[config.mk]
export PLATFORM = asap7
export DESIGN_NAME = i2s_tx
export DESIGN_NICKNAME = d
export VERILOG_FILES = /design/src/rtl/i2s_pkg.sv /design/src/rtl/i2s_clkgen.sv /design/src/rtl/i2s_tx.sv
export SDC_FILE = /design/constraint.sdc
export NUM_CORES = 1
export LEC_CHECK = 0
export ABC_AREA = 1
export BUFFER_PORTS_ARGS = -buffer_cell BUFx4_ASAP7_75t_R
export CAP_MARGIN = 20
export CORE_ASPECT_RATIO = 0.8
export CORE_MARGIN = 1
export CORE_UTILIZATION = 53
export CORNER = TC
export DETAILED_ROUTE_END_ITERATION = 16
export GPL_ROUTABILITY_DRIVEN = 0
export PLACE_DENSITY = 0.81
export SKIP_CTS_REPAIR_TIMING = 1
export SYNTH_ARGS = -nofsm -noshare
export SYNTH_HDL_FRONTEND = slang
export SYNTH_SLANG_ARGS = --single-unit
export TNS_END_PERCENT = 10
[constraint.sdc]
# times in ps, capacitances in fF
create_clock -name clk_i -period 620 [get_ports clk_i]
set_input_delay 31 -clock clk_i [delete_from_list [all_inputs] [get_ports clk_i]]
set_output_delay 31 -clock clk_i [all_outputs]
set_load 2 [all_outputs]
[src/rtl/i2s_pkg.sv]
// rtl/i2s_pkg.sv - shared I2S link constants and sample type for the RX and TX ends
package i2s_pkg;

  // Bit-clock periods per channel slot and per stereo frame
  localparam int SLOT_W     = 32;
  localparam int FRAME_BITS = 2 * SLOT_W;

  // Equalizer sample as carried on the link
  typedef logic signed [23:0] sample_t;

endpackage

[src/rtl/i2s_clkgen.sv]
// rtl/i2s_clkgen.sv - bit-clock divider producing bclk and a falling-edge strobe
module i2s_clkgen #(
  parameter int SCLK_DIV = 4
) (
  input  logic clk_i,
  input  logic rst_i,
  output logic bclk_o,
  output logic fall_o
);

  localparam int DW = (SCLK_DIV > 1) ? $clog2(SCLK_DIV) : 1;

  logic [DW-1:0] div_cnt;
  logic          wrap;

  assign wrap   = (div_cnt == DW'(SCLK_DIV - 1));
  // High in the cycle whose closing edge takes bclk from 1 to 0
  assign fall_o = wrap && bclk_o;

  // Half-period divider: toggle bclk every SCLK_DIV clocks
  always_ff @(posedge clk_i or posedge rst_i) begin
    if (rst_i) begin
      div_cnt <= '0;
      bclk_o  <= 1'b0;
    end else if (wrap) begin
      div_cnt <= '0;
      bclk_o  <= ~bclk_o;
    end else begin
      div_cnt <= div_cnt + DW'(1);
    end
  end

endmodule

[src/rtl/i2s_tx.sv]
// rtl/i2s_tx.sv - I2S master transmitter, mono sample duplicated on both slots; option I2S_TX_UNDERRUN_HOLD_EN
module i2s_tx #(
  parameter int SAMPLE_W = 24,
  parameter int SLOT_W   = 32,
  parameter int SCLK_DIV = 4
) (
  input  logic                       clk_i,
  input  logic                       rst_i,
  input  logic signed [SAMPLE_W-1:0] sample_i,
  input  logic                       sample_valid_i,
  output logic                       sample_ready_o,
  output logic                       bclk_o,
  output logic                       lrclk_o,
  output logic                       sdata_o,
  output logic                       underrun_o
);
  import i2s_pkg::*;

  localparam int FRAME_N = 2 * SLOT_W;
  localparam int CW      = $clog2(FRAME_N);

  logic                       fall;
  logic [CW-1:0]              bit_cnt;
  logic [CW-1:0]              nxt_cnt;
  logic                       frame_start;
  logic                       slot_start;
  logic                       xfer;
  logic                       hold_full;
  logic signed [SAMPLE_W-1:0] hold;
  logic signed [SAMPLE_W-1:0] active;
  logic signed [SAMPLE_W-1:0] nxt_active;
  logic [SAMPLE_W-1:0]        shreg;

  i2s_clkgen #(
    .SCLK_DIV (SCLK_DIV)
  ) u_clkgen (
    .clk_i  (clk_i),
    .rst_i  (rst_i),
    .bclk_o (bclk_o),
    .fall_o (fall)
  );

  // Next bit position, frame/slot boundaries and the sample the next frame will carry
  always_comb begin
    nxt_cnt     = (bit_cnt == CW'(FRAME_N - 1)) ? '0 : bit_cnt + CW'(1);
    frame_start = fall && (bit_cnt == CW'(FRAME_N - 1));
    slot_start  = (nxt_cnt == '0) || (nxt_cnt == CW'(SLOT_W));
    xfer        = sample_valid_i && sample_ready_o;
    if (hold_full) begin
      nxt_active = hold;
    end else begin
`ifdef I2S_TX_UNDERRUN_HOLD_EN
      // Starved: repeat the last sample rather than drop to silence
      nxt_active = active;
`else
      nxt_active = '0;
`endif
    end
  end

  // Bit counter, word select and serializer, all advanced on bclk falling edges
  always_ff @(posedge clk_i or posedge rst_i) begin
    if (rst_i) begin
      bit_cnt <= CW'(FRAME_N - 1);
      lrclk_o <= 1'b0;
      sdata_o <= 1'b0;
      shreg   <= '0;
    end else if (fall) begin
      bit_cnt <= nxt_cnt;
      lrclk_o <= (nxt_cnt >= CW'(SLOT_W));
      if (slot_start) begin
        // One-bclk I2S delay: slot position 0 is always a zero, MSB follows
        sdata_o <= 1'b0;
        shreg   <= frame_start ? nxt_active : active;
      end else begin
        // Zeros shift in behind the sample, so padding bits come out as 0
        sdata_o <= shreg[SAMPLE_W-1];
        shreg   <= {shreg[SAMPLE_W-2:0], 1'b0};
      end
    end
  end

  // Holding register handshake and frame-start hand-over to the active sample
  always_ff @(posedge clk_i or posedge rst_i) begin
    if (rst_i) begin
      hold           <= '0;
      hold_full      <= 1'b0;
      sample_ready_o <= 1'b1;
      active         <= '0;
      underrun_o     <= 1'b0;
    end else begin
      underrun_o <= frame_start && !hold_full;
      if (frame_start) begin
        active <= nxt_active;
      end
      if (frame_start && hold_full) begin
        // Ready was low this cycle, so no new sample can collide with the hand-over
        hold_full      <= 1'b0;
        sample_ready_o <= 1'b1;
      end else if (xfer) begin
        hold           <= sample_i;
        hold_full      <= 1'b1;
        sample_ready_o <= 1'b0;
      end
    end
  end

endmodule
==> metrics, run 1 <==
outcome=finished, final reports clean; Ant. Diodes=0; critical path, cell by cell=NOR2x2 -> NAND2x2 -> INVx2 -> NAND3x1 -> AOI21x1 -> OAI21x1; Initial Utilization=54.0%; MaxCap Viol Count=0; share of cells above drive strength 1=20.0%; Cell Pwr Density=2610 mW/mm2; P&R area growth vs syn=15.2%; Gate power share=7.7%; Seq/Total Area, Yosys=a little under half; Initial DRC Count=92; fin cells=654; Hold Path Class=primary input to flip-flop; Clock Latency Late Sink=about 63 ps; first-pass GRT wire length=1850 um; hpwl dp=between 700 and 800 um; buffers and inverters on the worst path=1; NetSw=0.0604 mW; Routed Antenna Nets=0; Final setup viols=0; CTS H-tree depth=3; final slew viol count=0; Clk pwr share=48.4%; most common cell after layout, fill and taps aside=OAI21x1; clock buffer count from CTS=9; Max stage delay on crit path=102 ps; Max Buffers Root-to-Sink=2; final setup skew=~3.9 ps; Seq pwr share=43.9%; Post-DP Area=75.0 um2; Power, Total=0.205 mW; CTS Root Cell=BUFx4; Post-Syn Area=68.1 um2; Max stage delay cell, worst path=INVx2; Mapped Avg Cell Area=0.151 um2; vias=4262; crit start category=flip-flop; CTS sink count=86; Synth Instances=approximately 450; Tot GR Track Use=7.95%; Sw Ratio=29.5%; maximum vdd ir drop=1270 uV; Die W=14.7 um; fin nets=603; GRT Residual Overflow=0; Setup crit end kind=flip-flop; post-synthesis cell type count=24; vias in the first global route=3785; # IOs=32; crit path time final=about 460 ps; Die Span Y=approximately 12 um; placed cell count=614; TNS Setup=0 ps; die footprint=178 um2; final-report hold violation count=0; vias per inst=6.52; final period utilization=74.1%; internal power=around 0.14 mW; pin count of the biggest net entering global routing=75; unrepaired setup endpoints after global routing=no; Slew HR=21.1%; FF+latch count, synth=86; Reg clk slew, reported paths=24 ps; Top Family by Delay on Critical Path=simple AND/OR/NAND/NOR gates; # DRC=0; Routed WL per cell=around 1.7 um; TritonCTS clock tree=done; Core Area=126 um2; Syn. warnings=1; worst-path fanout max=32; final wirelength=around 1100 um; row count=37; final instance area=78.5 um2; required time of the critical path=665 ps; most frequent cells in the layout=OAI21x1 (96), DFFASRHQNx1 (86), TIEHIx1 (86); PortBufs=31; fmax=2180 MHz; Tightest Pin Transition=approximately 250 ps; leakage=57.2 nW; drt pass-1 iters=2; WP data arrival=504 ps; type of the worst setup path=flip-flop to flip-flop
cell usage after synthesis:
cell type / number / area share, %
AO21x1: 51 / 6.5
NAND2x1: 29 / 3.7
BUFx4: 2 / 0.30
NAND3x1: 24 / 5.6
INVx1: 58 / 3.7
DFFASRHQNx1: 86 / 48
AND2x2: 23 / 3.0
OA21x2: 3 / 0.45
NAND2x2: 1 / 0.21
BUFx2: 18 / 1.9
NOR3x2: 1 / 0.43
OAI22x1: 1 / 0.21
BUFx4f: 1 / 0.17
BUFx3: 8 / 1.0
NOR2x2: 3 / 0.64
XOR2x2: 5 / 1.2
NAND3x2: 1 / 0.43
AOI21x1: 24 / 4.1
TIEHIx1: 1 / 0.064
BUFx6f: 2 / 0.43
INVx2: 3 / 0.26
OAI21x1: 96 / 16
NOR2x1: 7 / 0.90
AND3x1: 3 / 0.39
flip-flops by register name (all words and copies together) (netlist names):
register	flops
underrun_o	1
bit_cnt	6
u_clkgen.bclk_o	1
u_clkgen.div_cnt	2
lrclk_o	1
hold_full	1
hold	24
shreg	24
active	24
sdata_o	1
sample_ready_o	1
through the flow:
step / util, % / hold WS (ps) / worst slack [ps]
2_1_floorplan: - / 35.1 / 250
3_3_place_gp: 59.4 / 55.4 / 189
3_5_place_dp: 59.4 / 56.4 / 181
4_1_cts: 60.7 / -12.1 / 182
5_1_grt: 62.2 / 1.89 / 152
6_report: 62.2 / 6.75 / 161
routing by layer:
metal	vias up	share of wire [%]	track usage [%]	wire length (um)
M1	1629	-	-	-
M2	2388	40	20.6	434
M3	234	48	14.0	523
M4	11	11	3.55	121
M5	0	0.92	1.30	10
M6	0	0	0	0
M7	-	0	0	0
final timing paths:
path,startpoint,endpoint,slack [ps],cells after the start
hold / removal,sample_i[11],hold[11]$_DFFE_PP0P_,7,4
min in group asynchronous,rst_i,hold[18]$_DFFE_PP0P_,12,3
hold reg to reg,u_clkgen.div_cnt[0]$_DFF_PP0_,u_clkgen.div_cnt[0]$_DFF_PP0_,58,0
setup reg to reg,u_clkgen.div_cnt[0]$_DFF_PP0_,shreg[6]$_DFFE_PP0P_,161,6
max in group asynchronous,rst_i,active[1]$_DFF_PP0_,459,4
setup / recovery,u_clkgen.div_cnt[0]$_DFF_PP0_,shreg[6]$_DFFE_PP0P_,161,6
final cells by class:
| class | instances | area, um2 |
|---|---|---|
| multi-input combinational | 272 | 30.2 |
| tap | 74 | 2.16 |
| clock buffer | 15 | 1.69 |
| fill | 611 | 47.7 |
| tie | 86 | 3.76 |
| timing repair buffer | 60 | 5.39 |
| inverter | 61 | 2.73 |
| sequential | 86 | 32.6 |
logic make-up (layout without fill, tap and decap cells):
kind of cell | count (synthesis) | count (layout) | synth area share [%]
AO/OA/AOI/OAI | 175 | 175 | 27.8
AND/OR/NAND/NOR | 92 | 92 | 15.3
flip-flops | 86 | 86 | 47.8
buffers and inverters | 92 | 136 | 7.83
XOR/XNOR | 5 | 5 | 1.18
other | 1 | 86 | 0.0642
power groups by stage:
stage	clock, mW	sequential [mW]	combinational, mW
4_1_cts	0.101	0.0900	0.0131
5_1_grt	0.105	0.0899	0.0169
6_report	0.0992	0.0900	0.0158
3_3_place_gp	0	0.0930	0.0130
3_5_place_dp	0	0.0930	0.0131
2_1_floorplan	0	0.0930	0.00772
worst register-to-register path, stage by stage (launching register included):
cell         delay [ps]
DFFASRHQNx1          76
NOR2x2               52
NAND2x2             103
INVx2               105
NAND3x1              65
AOI21x1              21
OAI21x1              19
(Power assumes the default switching activity.)
==> inputs of run 2 (changes only) <==
==> constraint.sdc (replaced) <==
# times in ps, capacitances in fF
create_clock -name clk_i -period 462 [get_ports clk_i]
set_input_delay 23.1 -clock clk_i [delete_from_list [all_inputs] [get_ports clk_i]]
set_output_delay 23.1 -clock clk_i [all_outputs]
set_load 2 [all_outputs]
==> run 2 against run 1 <==
Compared with the run above:
- the flow now finishes with violations (negative hold slack)
- critical path depth unchanged
- first-iteration DRC count shrank 40%
- register-to-register slack got worse by 40 ps
- die area stayed put
- flip-flop and latch count unchanged
- setup slack got worse by 40 ps
- final area up 2.7%
- combinational power increased by 58%
- sequential share of layout area fell by 1.1 points
- hold slack worse by 9.7 ps
- critical path type unchanged
==> metrics, run 2 (synthesis results as in run 1) <==
leakage=59.7 nW (was 57.2 nW); clock buffer count from CTS=9 (unchanged); Gate power share=8.8% (was 7.7%); row count=37 (unchanged); CTS sink count=86 (unchanged); Routed WL per cell=1.67 um (about the same); outcome=finished with violations (was finished, final reports clean); most common cell after layout, fill and taps aside=OAI21x1 (unchanged); Routed Antenna Nets=0 (unchanged); Ant. Diodes=0 (unchanged); hpwl dp=739 um (was 737 um); unrepaired setup endpoints after global routing=no (unchanged); vias in the first global route=3819 (was 3785); Die W=14.7 um (unchanged); type of the worst setup path=flip-flop to flip-flop (unchanged); Tot GR Track Use=7.88% (was 7.95%); vias=4379 (was 4262); PortBufs=31 (unchanged); Die Span Y=12.1 um (unchanged); final wirelength=1140 um (was 1090 um); Final setup viols=0 (unchanged); Setup crit end kind=flip-flop (unchanged); maximum vdd ir drop=1510 uV (was 1270 uV); first-pass GRT wire length=1830 um (was 1850 um); MaxCap Viol Count=0 (unchanged); RR Startpoint=u_clkgen.div_cnt[0]$_DFF_PP0_ (unchanged); Fillers=594 (was 611); worst-path fanout max=26 (was 32); GRT Residual Overflow=0 (unchanged); Seq pwr share=42.3% (was 43.9%); crit start category=flip-flop (unchanged); Largest regs=active: 24 flops, hold: 24 flops, shreg: 24 flops (unchanged); WP data arrival=388 ps (was 504 ps); placed cell count=617 (was 614); required time of the critical path=508 ps (was 665 ps); fin cells=679 (was 654); Initial Utilization=54.0% (unchanged); share of cells above drive strength 1=23.3% (was 20.0%); Sw Ratio=28.9% (was 29.5%); hold slack=-2.93 ps (was 6.75 ps); TNS Setup=0 ps (unchanged); Slew HR=38.0% (was 21.1%); Clk pwr share=48.9% (was 48.4%); failing checks=negative hold slack; internal power=0.203 mW (was 0.145 mW); CTS H-tree depth=3 (unchanged); vias per inst=6.45 (was 6.52); final slew viol count=0 (unchanged); RR Endpoint=shreg[0]$_DFFE_PP0P_ (was shreg[6]$_DFFE_PP0P_); die footprint=178 um2 (unchanged); TritonCTS clock tree=done (unchanged); # DRC=0 (unchanged); Hold Path Class=primary input to asynchronous set/reset pin (was primary input to flip-flop); Max Buffers Root-to-Sink=2 (unchanged); pin count of the biggest net entering global routing=73 (was 75); worst reg-to-reg path cell count=6 (unchanged); NetSw=0.0825 mW (was 0.0604 mW); Clock Latency Late Sink=65 ps (was 63 ps); final period utilization=73.9% (was 74.1%); Tightest Pin Transition=198 ps (was 252 ps); Cell Pwr Density=3540 mW/mm2 (was 2610 mW/mm2); Initial DRC Count=55 (was 92); most frequent cells in the layout=OAI21x1 (96), DFFASRHQNx1 (86), TIEHIx1 (86) (unchanged); P&R area growth vs syn=18.3% (was 15.2%); final-report hold violation count=1 (was 0); # IOs=32 (unchanged); crit path time final=342 ps (was 459 ps); Reg clk slew, reported paths=24 ps (about the same); Core Area=126 um2 (unchanged); CTS Root Cell=BUFx4 (unchanged); drt pass-1 iters=4 (was 2); fin nets=629 (was 603); setup slack, reg-to-reg=120 ps (was 161 ps); final setup skew=4.94 ps (was 3.86 ps); fmax=2930 MHz (was 2180 MHz)
==> run 2: changes by cell type in the layout (fill, tap and decap cells not counted), sizes merged <==
cell / previous run / this run
BUF: 75 / 100
==> run 2: worst max-delay path, cell delays in order, from the launching register on <==
cell         delay [ps]
DFFASRHQNx1          79
NOR2x2               63
NAND2x2              20
INVx2                78
AND3x1               47
OAI21x1              12
NAND2x1              13
==> run 2: final cells by class <==
| cell class | count | area [um2] | area share, % |
|---|---|---|---|
| timing repair buffer | 86 | 7.39 | 9.17 |
| multi-input combinational | 272 | 30.2 | 37.4 |
| clock buffer | 14 | 1.79 | 2.23 |
| inverter | 61 | 2.73 | 3.38 |
| tie | 86 | 3.76 | 4.67 |
| sequential | 86 | 32.6 | 40.5 |
| tap | 74 | 2.16 | 2.68 |
==> run 2: how the worst max path moves through the flow <==
stage	startpoint	endpoint	slack, ps	cells after the start
after floorplan	rst_i	bit_cnt[0]$_DFFE_PP1P_	100	1
after global placement	u_clkgen.div_cnt[0]$_DFF_PP0_	shreg[15]$_DFFE_PP0P_	131	6
after detailed placement	u_clkgen.div_cnt[0]$_DFF_PP0_	shreg[23]$_DFFE_PP0P_	123	6
after CTS	u_clkgen.div_cnt[0]$_DFF_PP0_	shreg[0]$_DFFE_PP0P_	127	6
after global routing	u_clkgen.div_cnt[0]$_DFF_PP0_	shreg[19]$_DFFE_PP0P_	108	6
final	u_clkgen.div_cnt[0]$_DFF_PP0_	shreg[0]$_DFFE_PP0P_	120	6
==> run 2: stage by stage <==
stage               instance area [um2]  utilization [%]  power (mW)  setup slack [ps]
floorplan                          71.9                -       0.135               100
global placement                   75.3             59.6       0.142               131
detailed placement                 75.3             59.6       0.143               123
CTS                                77.1             61.1       0.279               127
global route                       80.6             63.8       0.295               108
finish                             80.6             63.8       0.285               120
==> run 2: per-layer routing <==
layer | share of wire [%] | global-route usage, % | vias to the layer above | wire length (um)
M4 | 10 | 3.10 | 16 | 116
M7 | 0 | 0 | - | 0
M2 | 41 | 20.3 | 2454 | 460
M6 | 0 | 0 | 0 | 0
M1 | - | - | 1680 | -
M5 | 1.6 | 1.79 | 0 | 18
M3 | 48 | 14.0 | 229 | 540
==> run 2: power groups by stage <==
| stage | clock network, mW | registers [mW] | logic [mW] |
|---|---|---|---|
| after floorplan | 0 | 0.125 | 0.0103 |
| after global placement | 0 | 0.125 | 0.0176 |
| after detailed placement | 0 | 0.125 | 0.0178 |
| after CTS | 0.141 | 0.121 | 0.0178 |
| after global routing | 0.147 | 0.121 | 0.0266 |
| final | 0.140 | 0.121 | 0.0250 |
==> inputs of run 3 (changes only) <==
--- a/config.mk
+++ b/config.mk
@@ -14,7 +14,7 @@
 export CORNER = TC
 export DETAILED_ROUTE_END_ITERATION = 16
 export GPL_ROUTABILITY_DRIVEN = 0
-export PLACE_DENSITY = 0.81
+export PLACE_DENSITY = 0.84
 export SKIP_CTS_REPAIR_TIMING = 1
 export SYNTH_ARGS = -nofsm -noshare
 export SYNTH_HDL_FRONTEND = slang
==> constraint.sdc (replaced) <==
# times in ps, capacitances in fF
create_clock -name clk_i -period 310 [get_ports clk_i]
set_input_delay 15.5 -clock clk_i [delete_from_list [all_inputs] [get_ports clk_i]]
set_output_delay 15.5 -clock clk_i [all_outputs]
set_load 2 [all_outputs]
==> run 3 against run 2 <==
Compared with the run above:
- the flow now finishes without violations
- power is 51% higher
- wire length increased by 4.5%
- die area is the same
- first-iteration DRC count grew 1.8%
- count of clock-buffer cells in the layout is 1 lower
- critical path depth grew 1
- largest power group unchanged
- sequential share of layout area down 0.72 points
- clock skew down 1.0 ps
- clock power is 51% higher
- maximum frequency up 17%
==> metrics, run 3 (synthesis results as in run 1) <==
# IOs=32 (unchanged); most frequent cells in the layout=OAI21x1 (96), DFFASRHQNx1 (86), TIEHIx1 (86) (unchanged); final wirelength=1190 um (was 1140 um); internal power=0.301 mW (was 0.203 mW); Clock Latency Late Sink=65 ps (about the same); Power, Total=0.430 mW (was 0.285 mW); row count=37 (unchanged); Slew HR=59.8% (was 38.0%); Largest regs=active: 24 flops, hold: 24 flops, shreg: 24 flops (unchanged); most common cell after layout, fill and taps aside=OAI21x1 (unchanged); Gate power share=8.9% (was 8.8%); hpwl dp=826 um (was 739 um); final-report hold violation count=0 (was 1); crit start category=flip-flop (unchanged); drt pass-1 iters=4 (unchanged); clock buffer count from CTS=9 (unchanged); Core Area=126 um2 (unchanged); share of cells above drive strength 1=25.2% (was 23.3%); setup slack, reg-to-reg=19 ps (was 120 ps); vias=4563 (was 4379); worst reg-to-reg path cell count=7 (was 6); Die W=14.7 um (unchanged); worst-path fanout max=31 (was 26); Seq pwr share=41.8% (was 42.3%); required time of the critical path=361 ps (was 508 ps); final instance area=82.0 um2 (was 80.6 um2); Final setup viols=0 (unchanged); Fillers=585 (was 594); Hold Path Class=primary input to asynchronous set/reset pin (unchanged); vias per inst=6.57 (was 6.45); PortBufs=31 (unchanged); vias in the first global route=3950 (was 3819); type of the worst setup path=flip-flop to flip-flop (unchanged); worst slack, placed=23.8 ps (was 123 ps); first-pass GRT wire length=1890 um (was 1830 um); Ant. Diodes=0 (unchanged); Initial Utilization=54.0% (unchanged); maximum vdd ir drop=1920 uV (was 1510 uV); final period utilization=94.0% (was 73.9%); Tightest Pin Transition=129 ps (was 198 ps); Routed M3 length=605 um (was 540 um); Clk pwr share=49.3% (was 48.9%); pin count of the biggest net entering global routing=39 (was 73); fmax=3430 MHz (was 2930 MHz); crit path time final=291 ps (was 342 ps); GR Util M3=15.6% (was 14.0%); WP data arrival=343 ps (was 388 ps); Tot GR Track Use=8.17% (was 7.88%); CTS H-tree depth=3 (unchanged); Routed WL per cell=1.71 um (was 1.67 um); fin nets=643 (was 629); final setup skew=3.92 ps (was 4.94 ps); Post-DP Area=76.6 um2 (was 75.3 um2); unrepaired setup endpoints after global routing=no (unchanged); M2 Wirelength=412 um (was 460 um); Reg clk slew, reported paths=25 ps (was 24 ps); Die Span Y=12.1 um (unchanged); Cell Pwr Density=5240 mW/mm2 (was 3540 mW/mm2); outcome=finished, final reports clean (was finished with violations); Routed Antenna Nets=0 (unchanged); die footprint=178 um2 (unchanged); CTS Root Cell=BUFx4 (unchanged); Max Buffers Root-to-Sink=2 (unchanged); layer with the highest usage=M2 (unchanged); NetSw=0.130 mW (was 0.0825 mW); Initial DRC Count=56 (was 55); Setup crit end kind=flip-flop (unchanged); Sw Ratio=30.1% (was 28.9%); fin cells=694 (was 679); Routed M4 length=147 um (was 116 um); GRT M4 Usage=3.48% (was 3.10%); leakage=62.8 nW (was 59.7 nW); CTS sink count=86 (unchanged); placed cell count=629 (was 617); TritonCTS clock tree=done (unchanged); GRT M2 Usage=20.0% (was 20.3%); TNS Setup=0 ps (unchanged); MaxCap Viol Count=0 (unchanged); final slew viol count=0 (unchanged); P&R area growth vs syn=20.4% (was 18.3%); # DRC=0 (unchanged); GRT Residual Overflow=0 (unchanged); post-route setup slack=18.7 ps (was 120 ps)
run 3: cell count changes in the layout (fill, tap and decap cells not counted), sizes merged:
cell and change:
INV +2, BUF +13
run 3: power groups by stage:
| stage | sequential [mW] | clock [mW] | combinational [mW] |
|---|---|---|---|
| floorplan | 0.186 | 0 | 0.0154 |
| detailed placement | 0.186 | 0 | 0.0273 |
| CTS | 0.180 | 0.214 | 0.0273 |
| finish | 0.180 | 0.212 | 0.0384 |
| global route | 0.180 | 0.223 | 0.0407 |
| global placement | 0.186 | 0 | 0.0271 |
run 3: layer usage:
metal	vias to the layer above	share of wire (%)
M5	0	1.8
M1	1709	-
M7	-	0
M6	0	0
M4	30	12
M2	2541	35
M3	283	51
run 3: metrics by stage:
stage | hold slack, ps | util, %
5_1_grt | 1.75 | 65.0
2_1_floorplan | 19.6 | -
3_5_place_dp | 42.3 | 60.7
4_1_cts | -32.1 | 62.1
3_3_place_gp | 42.1 | 60.7
6_report | 3.69 | 65.0
run 3: worst paths after layout:
| check | end | from |
|---|---|---|
| worst min register to register | u_clkgen.div_cnt[0]$_DFF_PP0_ | u_clkgen.div_cnt[0]$_DFF_PP0_ |
| max in group asynchronous | bit_cnt[4]$_DFFE_PP1P_ | rst_i |
| worst max-delay path | bit_cnt[3]$_DFFE_PP1P_ | u_clkgen.div_cnt[0]$_DFF_PP0_ |
| worst min-delay path | shreg[10]$_DFFE_PP0P_ | rst_i |
| worst max register to register | bit_cnt[3]$_DFFE_PP1P_ | u_clkgen.div_cnt[0]$_DFF_PP0_ |
| min in group clk_i | hold[11]$_DFFE_PP0P_ | sample_i[11] |
run 3: critical path, stage by stage, from the launching register on:
cell and delay [ps]:
DFFASRHQNx1 79, NOR2x2 44, NAND2x2 17, BUFx3 47, NOR2x1 28, NAND2x1 18
OAI21x1 14, OA21x2 24
run 3: final cells by class:
type | instances | area (um2) | share of cell area, %
flip-flops and latches | 86 | 32.6 | 39.7
multi-input cells | 272 | 30.2 | 36.8
repair buffers | 100 | 8.82 | 10.8
tie cells | 86 | 3.76 | 4.59
inverters | 61 | 2.73 | 3.32
well taps | 74 | 2.16 | 2.63
clock buffers | 13 | 1.68 | 2.04
clock inverters | 2 | 0.146 | 0.178
